### src/rtl/din_debouncer.sv
// Debounces a raw asynchronous input into a clean level with rise/fall strobes; DEBOUNCE_TOGGLE_EN adds toggle_o.
// Latency SYNC_STAGES+CNT_MAX edges from a stable raw change to level_o; no backpressure, strobes are fire-and-forget.
module din_debouncer #(
  parameter int   SYNC_STAGES = 2,
  parameter int   CNT_MAX     = 16,
  parameter logic RESET_LEVEL = 1'b0
) (
  input  logic clk,
  input  logic rst_n,
  input  logic din_i,
  output logic level_o,
  output logic rise_o,
  output logic fall_o
`ifdef DEBOUNCE_TOGGLE_EN
  ,
  output logic toggle_o
`endif
);

  localparam int            CW       = $clog2(CNT_MAX + 1);
  localparam logic [CW-1:0] CNT_LAST = CW'(CNT_MAX - 1);
  localparam logic [CW-1:0] CNT_ONE  = CW'(1);
  localparam bit            DIRECT   = (CNT_MAX == 1);

  typedef enum logic [1:0] {
    ST_STABLE_LO = 2'd0,
    ST_WAIT_HI   = 2'd1,
    ST_STABLE_HI = 2'd2,
    ST_WAIT_LO   = 2'd3
  } state_t;

  localparam state_t ST_RESET = RESET_LEVEL ? ST_STABLE_HI : ST_STABLE_LO;

  logic [SYNC_STAGES-1:0] r_sync;
  logic                   w_s;

  state_t                 r_state;
  state_t                 w_state_nxt;
  logic [CW-1:0]          r_cnt;
  logic [CW-1:0]          w_cnt_nxt;
  logic                   r_level;
  logic                   w_level_nxt;
  logic                   r_rise;
  logic                   w_rise_nxt;
  logic                   r_fall;
  logic                   w_fall_nxt;

  always_ff @(posedge clk or negedge rst_n) begin
    if (!rst_n) begin
      r_sync <= {SYNC_STAGES{RESET_LEVEL}};
    end else begin
      r_sync <= {r_sync[SYNC_STAGES-2:0], din_i};
    end
  end

  assign w_s = r_sync[SYNC_STAGES-1];

  always_ff @(posedge clk or negedge rst_n) begin
    if (!rst_n) begin
      r_state <= ST_RESET;
      r_cnt   <= '0;
      r_level <= RESET_LEVEL;
      r_rise  <= 1'b0;
      r_fall  <= 1'b0;
    end else begin
      r_state <= w_state_nxt;
      r_cnt   <= w_cnt_nxt;
      r_level <= w_level_nxt;
      r_rise  <= w_rise_nxt;
      r_fall  <= w_fall_nxt;
    end
  end

  // A single opposite sample in a WAIT state drops the count back to zero.
  always_comb begin
    w_state_nxt = r_state;
    w_cnt_nxt   = r_cnt;
    w_level_nxt = r_level;
    w_rise_nxt  = 1'b0;
    w_fall_nxt  = 1'b0;
    case (r_state)
      ST_STABLE_LO: begin
        if (w_s) begin
          if (DIRECT) begin
            w_state_nxt = ST_STABLE_HI;
            w_cnt_nxt   = '0;
            w_level_nxt = 1'b1;
            w_rise_nxt  = 1'b1;
          end else begin
            w_state_nxt = ST_WAIT_HI;
            w_cnt_nxt   = CNT_ONE;
          end
        end
      end
      ST_WAIT_HI: begin
        if (!w_s) begin
          w_state_nxt = ST_STABLE_LO;
          w_cnt_nxt   = '0;
        end else if (r_cnt == CNT_LAST) begin
          w_state_nxt = ST_STABLE_HI;
          w_cnt_nxt   = '0;
          w_level_nxt = 1'b1;
          w_rise_nxt  = 1'b1;
        end else begin
          w_cnt_nxt   = r_cnt + CNT_ONE;
        end
      end
      ST_STABLE_HI: begin
        if (!w_s) begin
          if (DIRECT) begin
            w_state_nxt = ST_STABLE_LO;
            w_cnt_nxt   = '0;
            w_level_nxt = 1'b0;
            w_fall_nxt  = 1'b1;
          end else begin
            w_state_nxt = ST_WAIT_LO;
            w_cnt_nxt   = CNT_ONE;
          end
        end
      end
      ST_WAIT_LO: begin
        if (w_s) begin
          w_state_nxt = ST_STABLE_HI;
          w_cnt_nxt   = '0;
        end else if (r_cnt == CNT_LAST) begin
          w_state_nxt = ST_STABLE_LO;
          w_cnt_nxt   = '0;
          w_level_nxt = 1'b0;
          w_fall_nxt  = 1'b1;
        end else begin
          w_cnt_nxt   = r_cnt + CNT_ONE;
        end
      end
      default: begin
        w_state_nxt = ST_RESET;
        w_cnt_nxt   = '0;
        w_level_nxt = RESET_LEVEL;
      end
    endcase
  end

  assign level_o = r_level;
  assign rise_o  = r_rise;
  assign fall_o  = r_fall;

`ifdef DEBOUNCE_TOGGLE_EN
  logic r_toggle;

  always_ff @(posedge clk or negedge rst_n) begin
    if (!rst_n) begin
      r_toggle <= 1'b0;
    end else if (r_rise) begin
      r_toggle <= ~r_toggle;
    end
  end

  assign toggle_o = r_toggle;
`endif

endmodule

### config.mk
export PLATFORM = ihp-sg13g2
export DESIGN_NAME = din_debouncer
export DESIGN_NICKNAME = d
export VERILOG_FILES = /design/src/rtl/din_debouncer.sv
export SDC_FILE = /design/constraint.sdc
export NUM_CORES = 1
export LEC_CHECK = 0
export ABC_AREA = 1
export ABC_CLOCK_PERIOD_IN_PS = 900
export BUFFER_PORTS_ARGS = -buffer_cell sg13g2_buf_2
export CORE_AREA = 20 20 83 86
export CTS_CLUSTER_SIZE = 5
export DETAILED_ROUTE_END_ITERATION = 10
export DIE_AREA = 0 0 103 106
export PLACE_DENSITY = 0.39
export SLEW_MARGIN = 30
export SYNTH_ARGS = -nofsm -noshare
export SYNTH_HDL_FRONTEND = slang
export SYNTH_SLANG_ARGS = --single-unit
### constraint.sdc
create_clock -name clk -period 0.9 [get_ports clk]
set_clock_uncertainty 0.15 [all_clocks]
set_input_delay 0.09 -clock clk [delete_from_list [all_inputs] [get_ports clk]]
set_output_delay 0.09 -clock clk [all_outputs]
set_load 0.03 [all_outputs]
Word level (Yosys, flattened, before mapping) --
Index checks and enable logic that the tools add are counted.
Word-level totals: bits in registers 12, output and inout port bits 3, input port bits 3, logic and storage cells 47
Cells by class: $add $sub $neg 1, eq/ne operators 12, reductions and logical operators 5, mux-type cells 23
Operators with widths (count):
- 2-to-1 mux 5 bit | 5
- case mux 5 bit (4 select lines) | 1
- 2-to-1 mux 2 bit | 6
- inequality test 2 bit, second input constant | 6
- 2-to-1 mux 1 bit | 9
- case mux 2 bit (4 select lines) | 1
- inequality test 3 bit, second input constant | 2
- adder 5 x 1 -> 5 bit, second input constant | 1
- == test 5 x 4 -> 1 bit, second input constant | 1
- AND reduction 5 bit | 1
- == test 2 bit, second input constant | 2
- AND reduction 4 bit | 1
- == test 2 x 1 -> 1 bit, second input constant | 1
- logical NOT 2 bit | 1
- case mux 1 bit (2 select lines) | 1
- AND reduction 2 bit | 1
- nonzero test 2 bit | 1

Logic depth before layout (Yosys ltp) --
Gate-level depths: netlist of run 1.
depth after elaboration 4, gate-level depth with buffers 5, mapped depth without buffers 5

Worst setup path before layout of run 1 --
OpenSTA, ideal clock, no wires.
kind flip-flop to flip-flop, from reg r_cnt[0], to reg r_state[1], period minus slack after synthesis 899 ps, path buffers 0, slack 1 ps, arrival time 629 ps, stages on the path, launching flop included 6, required time 631 ps, library setup time 119 ps, path through dfrbpq_1 nand3_1 nor3_2 nand2_2 nand2_1 nand2_1
Between the ends: longest elaborated chain between the ends 3, elaborated cells on any way between the ends 4, those cells by class eq/ne: 3; reduce/logical: 1
RTL lines:
- start, declared | RTL line 39 | logic [CW-1:0] r_cnt;
- start signal, assigned | RTL line 67 | r_cnt <= w_cnt_nxt;
- == test 5 x 4 -> 1 bit * | RTL line 99, 125
- inequality test 3 bit (no line)
- AND reduction 4 bit (no line) *
- end signal, assigned | RTL line 66 | r_state <= w_state_nxt;
- end, declared | RTL line 37 | state_t r_state;
Mark *: on every way between the ends. The rest lies on a longest branch, timed or not. A chain may end at the register's enable or synchronous reset.

Worst setup path in the final report of run 1 --
from reg r_cnt[1], to reg r_state[1]
The elaborated chain is that of the path after synthesis.

==> metrics.md, run 1 <==
| Metric | Value |
|---|---|
| Fraction of synthesized cell area in xor and xnor cells | 1.58% |
| Port Buffer Count | 5 |
| DR iter-0 viols | 17 |
| Largest net degree at the start of global routing | 8 |
| Class of the worst hold path | flip-flop to flip-flop |
| Vias in the first global route | 412 |
| CP Launch Type | flip-flop |
| Mean Syn Cell Area | 18.0 um^2 |
| Slew headroom | 91.9% |
| Worst Path Arrival | a little under 900 ps |
| Starting Density | around a quarter |
| Drt total wl | around 1.5 mm |
| Fin crit period | 971 ps |
| TritonCTS clock tree | done |
| I/O pin total | 6 |
| Global placer's final weighted congestion | 0.468 |
| VDD IR-drop max | 4.76 mV |
| Cells after Synth | approximately 50 |
| Setup ws final | -71.1 ps |
| Simple-Gate Fraction of Synth Area | a little under a quarter |
| H-tree Lvls | 1 |
| First-pass GRT wire length | 2.38 mm |
| Final Cycle Share | 108% |
| Total core area | 3770 um^2 |
| Vias per inst | between 5 and 6 |
| Least-Margin Pin Slew | about 200 ps |
| TritonRoute pass-1 iters | 4 |
| Remaining antenna violation count | 0 |
| Clk slew on worst S/H paths | around 70 ps |
| Layout Nets | 82 |
| Wire per inst | 19.4 um |
| Power Dens Cells | 813 nW/um^2 |
| Clock root cell | buf_2 |
| Syn. warnings | 1 |
| Slew Limit Fails | 0 |
| Via count | 394 |
| F_max | 1030 MHz |
| Clk Latency, worst-skew pair | around 170 ps |
| N_taps | 0 |
| Initial antenna violation count | 0 |
| GR Overflow Total | 0 |
| Worst EP required | 800 ps |
| CTS buffer count | 3 |
| Post-synthesis compound-gate area fraction | 5.94% |
| Crit. End Element | flip-flop |
| Clock sinks | 12 |
| RSZ-0062 raised after global routing | true |
| # Max-Cap Violations | 0 |
| Die X-Extent | 103 um |
| Layout area overhead | 30.3% |
| Final design utilization | 31.6% |
| Drc violations | 0 |
| Register bit total from synthesis | 12 |
| GRT Overall Usage | 2.10% |
| CP max FO | 5 |
| DP HPWL | 1.06 mm |
| Tot Pwr | 0.971 mW |
| N_diodes | 0 |
| Register-to-Register Path Depth | 6 |
| Mux share of post-synthesis cell area | 0% |
| Max-fanout violation count | 0 |
| Pleak | 165 nW |
| Die Y | 106 um |
| Sequential fraction of the synthesis area | 64.2% |
| Max Root-Sink Buffers | 2 |
| Share of layout cells above drive strength 1 | 29.9% |
| Pre-CTS WS | -75.5 ps |
| Final setup vio count | 8 |
| Die area | 10900 um^2 |
| Synthesized Nets | 54 |
| Synth Cell Area | 916 um^2 |
| Largest family of logic cells by synthesized area | simple AND/OR/NAND/NOR gates |
| Setup CP Type | flip-flop to flip-flop |
| Status | finished, violations left |
| Hold-critical path depth | 0 |
| Netlist cell types | 13 |
| Final Hold Viols | 0 |
| # rows | 16 |
| Failing checks | setup timing |
report_power, final:
part | internal (mW) | switching [mW]
clock | 0.0667 | 0.103
combinational | 0.0275 | 0.0346
sequential | 0.733 | 0.00530
cells by family after synthesis:
kind of cell / after synthesis
DFF: 12
buffers and inverters: 8
xor gates and xnor gates: 1
AOI/OAI and AO/OA: 6
and+or+nand+nor: 24
layer usage:
| layer | global-route usage, % | vias up | routed length (um) |
|---|---|---|---|
| Metal4 | 0 | 0 | 23 |
| Metal3 | 2.93 | 7 | 610 |
| Metal2 | 5.93 | 163 | 855 |
| Metal1 | - | 224 | - |
| Metal5 | 0 | - | 0 |
through the flow:
stage | hold slack [ps] | area, um^2 | setup TNS (ps) | instances
finish | 50.8 | 1190 | -405 | 77
global route | 58.4 | 1190 | -938 | 77
CTS | 53.8 | 1160 | -205 | 75
detailed placement | 33.4 | 1050 | -257 | 67
global placement | 32.9 | 1050 | -381 | 67
floorplan | -27.8 | 916 | 0 | 51
final cells by class:
type	count	area [um^2]
Fill cell	264	2580
Sequential cell	12	590
Multi-Input combinational cell	31	308
Timing Repair Buffer	23	220
Inverter	8	49.0
Clock buffer	3	27.2
critical path: stages (launching register included):
cell      delay [ps]
dfrbpq_1         200
nand3_1          140
nor3_2           120
buf_8            110
nand2_2           60
nand2_2           40
nand2_2           40
worst paths after layout:
| check | start | to | slack (ps) |
|---|---|---|---|
| min in group asynchronous | rst_n | r_state[0]$_DFFE_PN0P_ | 360 |
| max reg2reg | r_cnt[1]$_DFFE_PN0P_ | r_state[1]$_DFFE_PN0P_ | -70 |
| max in group asynchronous | rst_n | r_sync[0]$_DFF_PN0_ | 70 |
| min reg2reg | r_sync[0]$_DFF_PN0_ | r_sync[1]$_DFF_PN0_ | 50 |
| max | r_cnt[1]$_DFFE_PN0P_ | r_state[1]$_DFFE_PN0P_ | -70 |
| min | r_sync[0]$_DFF_PN0_ | r_sync[1]$_DFF_PN0_ | 50 |
flip-flops by register name, summed over array words and instances, names as in the netlist:
register / flops
r_state: 2
level_o: 1
r_sync: 2
fall_o: 1
rise_o: 1
r_cnt: 5
cells in the mapped netlist:
cell type   n  share of area (%)
and3_1      1                1.4
nor3_2      2                3.6
inv_1       8                4.8
nor2_2      1                1.2
nand3_1     5                5.0
o21ai_1     4                4.0
a21oi_1     2                2.0
nor2_1      1               0.79
nand2_2     1                1.2
dfrbpq_1   12                 64
nand2_1    12                9.5
xnor2_1     1                1.6
nand2b_1    1               0.99
placed cells by master, fill, tap and decap left out:
cell type / count
buf_1: 13
dfrbpq_1: 11
buf_2: 9
inv_1: 7
nand2_1: 7
nand2_2: 6
nand3_1: 5
o21ai_1: 4
nor3_2: 2
dlygate4sd3_1: 2
and3_1: 1
inv_4: 1
xnor2_1: 1
nor2_2: 1
a21oi_2: 1
a21oi_1: 1
nor2_1: 1
nand2b_1: 1
buf_4: 1
dfrbpq_2: 1
buf_8: 1
timing repair:
| action | CTS | global route |
|---|---|---|
| setup buffers | 3 | 2 |
| endpoints found under the setup margin | 7 | 9 |
| hold buffers | 2 | 0 |
| pin swaps | 0 | 4 |
| endpoints found under the hold margin | 6 | 0 |
| resized for setup | 3 | 7 |
Note: power is estimated with default switching activity, not from simulation.
==> run 2: changes to the inputs <==
--- a/config.mk
+++ b/config.mk
@@ -6,13 +6,12 @@
 export NUM_CORES = 1
 export LEC_CHECK = 0
 export ABC_AREA = 1
-export ABC_CLOCK_PERIOD_IN_PS = 900
 export BUFFER_PORTS_ARGS = -buffer_cell sg13g2_buf_2
 export CORE_AREA = 20 20 83 86
 export CTS_CLUSTER_SIZE = 5
 export DETAILED_ROUTE_END_ITERATION = 10
 export DIE_AREA = 0 0 103 106
-export PLACE_DENSITY = 0.39
+export PLACE_DENSITY = 0.37
 export SLEW_MARGIN = 30
 export SYNTH_ARGS = -nofsm -noshare
 export SYNTH_HDL_FRONTEND = slang
==> constraint.sdc (replaced) <==
create_clock -name clk -period 1.1 [get_ports clk]
set_clock_uncertainty 0.15 [all_clocks]
set_input_delay 0.11 -clock clk [delete_from_list [all_inputs] [get_ports clk]]
set_output_delay 0.11 -clock clk [all_outputs]
set_load 0.03 [all_outputs]
==> metrics.md, run 2 (synthesis results as in run 1) <==
| Metric | Value |
|---|---|
| RSZ-0062 raised after global routing | false |
| Fin crit period | 1000 ps |
| Vias per inst | 5.14 |
| Slew headroom | 91.5% |
| Final design utilization | 28.1% |
| Die X-Extent | 103 um |
| Total core area | 3770 um^2 |
| Final setup vio count | 0 |
| Most common cell after layout, fill and taps aside | dfrbpq_1 |
| Worst setup startpoint | r_cnt[0]$_DFFE_PN0P_ |
| FF-to-FF Start | r_cnt[0]$_DFFE_PN0P_ |
| Global placer's final weighted congestion | 0.467 |
| Critical-path cell list | nand3_1 -> nor3_2 -> buf_8 -> nand2_2 -> nand2_1 -> nand2_1 |
| Worst EP required | 1010 ps |
| Top reg by flops | r_cnt |
| N_taps | 0 |
| Critical path's slowest cell | dfrbpq_1 |
| Hold slack | 15.2 ps |
| DR iter-0 viols | 6 |
| Fill cells | between 200 and 300 |
| CP max stage delay | ~230 ps |
| H-tree Lvls | 1 |
| WL Metal3 | 580 um |
| Clk slew on worst S/H paths | roughly 70 ps |
| VDD IR-drop max | 2.07 mV |
| Largest registers | r_cnt x5, r_state x2, r_sync x2 |
| N_diodes | 0 |
| Clk Latency, worst-skew pair | 160 ps |
| Class of the worst hold path | input pin to async pin |
| # rows | 16 |
| Die Y | between 100 and 150 um |
| Clock root cell | buf_2 |
| Share of layout cells above drive strength 1 | 25.0% |
| Setup CP Type | flip-flop to flip-flop |
| Final Hold Viols | 0 |
| Slew Limit Fails | 0 |
| I/O pin total | 6 |
| Pre-CTS WS | about 90 ps |
| Most frequent cells in the layout | dfrbpq_1, nand2_1, buf_2, inv_1, nand3_1 |
| Port Buffer Count | 5 |
| First-pass GRT wire length | 2.04 mm |
| Final Cycle Share | 91.0% |
| Fin Setup TNS | 0 ps |
| Status | finished clean |
| Most frequent CP cell | nand2_1 |
| Initial antenna violation count | 0 |
| Largest net degree at the start of global routing | 8 |
| Largest register FFs | 5 |
| Metal2 wire length | approximately 700 um |
| Max-fanout violation count | 0 |
| Least-Margin Pin Slew | 212 ps |
| Remaining antenna violation count | 0 |
| Crit. End Element | flip-flop |
| Via count | between 300 and 400 |
| Die area | around 11000 um^2 |
| Clock sinks | 12 |
| Worst Path Arrival | between 900 and 1000 ps |
| F_max | 999 MHz |
| Max Root-Sink Buffers | 2 |
| GR Overflow Total | 0 |
| Vias in the first global route | 368 |
| Pleak | 172 nW |
| Detail Route Metal4 WL | 0 um |
| CP Launch Type | flip-flop |
| Wire per inst | approximately 20 um |
| TritonRoute pass-1 iters | 2 |
| Drt total wl | 1.28 mm |
| TritonCTS clock tree | done |
| Layout Nets | 69 |
| Drc violations | 0 |
| # Max-Cap Violations | 0 |
| Setup ws final | 99.0 ps |
| DP HPWL | 972 um |
| CTS buffer count | 3 |
| Starting Density | 24.3% |
| CP max FO | 5 |
| GRT Overall Usage | between 1.5 and 2% |
| Layout area overhead | 15.6% |
| Power Dens Cells | around 740 nW/um^2 |
-- run 2: timing repair --
action	4_1_cts	5_1_grt
setup buffers	0	2
hold buffers	1	0
hold endpoints to repair	1	0
endpoints found under the setup margin	0	3
gates resized for setup	0	2
-- run 2: area by class of cell --
class	count	area, um^2	share of cell area, %
multi-input combinational	31	292	27.6
clock buffer	3	27.2	2.57
sequential	12	588	55.5
inverter	8	43.5	4.11
timing repair buffer	10	109	10.3
-- run 2: through the flow --
step           total power [mW]  area (um^2)  instances
2_1_floorplan             0.634          916         51
3_3_place_gp              0.649          978         58
3_5_place_dp              0.648          978         58
4_1_cts                   0.786         1020         62
5_1_grt                   0.808         1060         64
6_report                  0.779         1060         64
-- run 2: layer usage --
metal,up-vias,track usage (%),share of wire [%]
Metal2,130,4.60,55
Metal5,-,0,0
Metal3,0,2.96,45
Metal1,199,-,-
Metal4,0,0,0
-- run 2: critical path: cells and delay by family, from the launching register on --
kind / cells / cell delay, ps
simple gates: 5 / 410
flops: 1 / 230
buf+inv: 1 / 110
-- run 2: final timing paths --
| check | slack [ps] | to | cells after the start |
|---|---|---|---|
| min | 20 | r_cnt[3]$_DFFE_PN0P_ | 1 |
| min in group clk | 50 | r_sync[1]$_DFF_PN0_ | 0 |
| min reg2reg | 50 | r_sync[1]$_DFF_PN0_ | 0 |
| max | 100 | r_state[1]$_DFFE_PN0P_ | 6 |
| max in group asynchronous | 590 | rise_o$_DFF_PN0_ | 2 |
| max reg2reg | 100 | r_state[1]$_DFFE_PN0P_ | 6 |
-- run 2: power breakdown --
part | switching, mW | internal (mW) | total, mW
Clock | 0.0849 | 0.0546 | 0.140
Combinational | 0.0187 | 0.0131 | 0.0318
Sequential | 0.00845 | 0.599 | 0.607
Total | 0.112 | 0.667 | 0.779
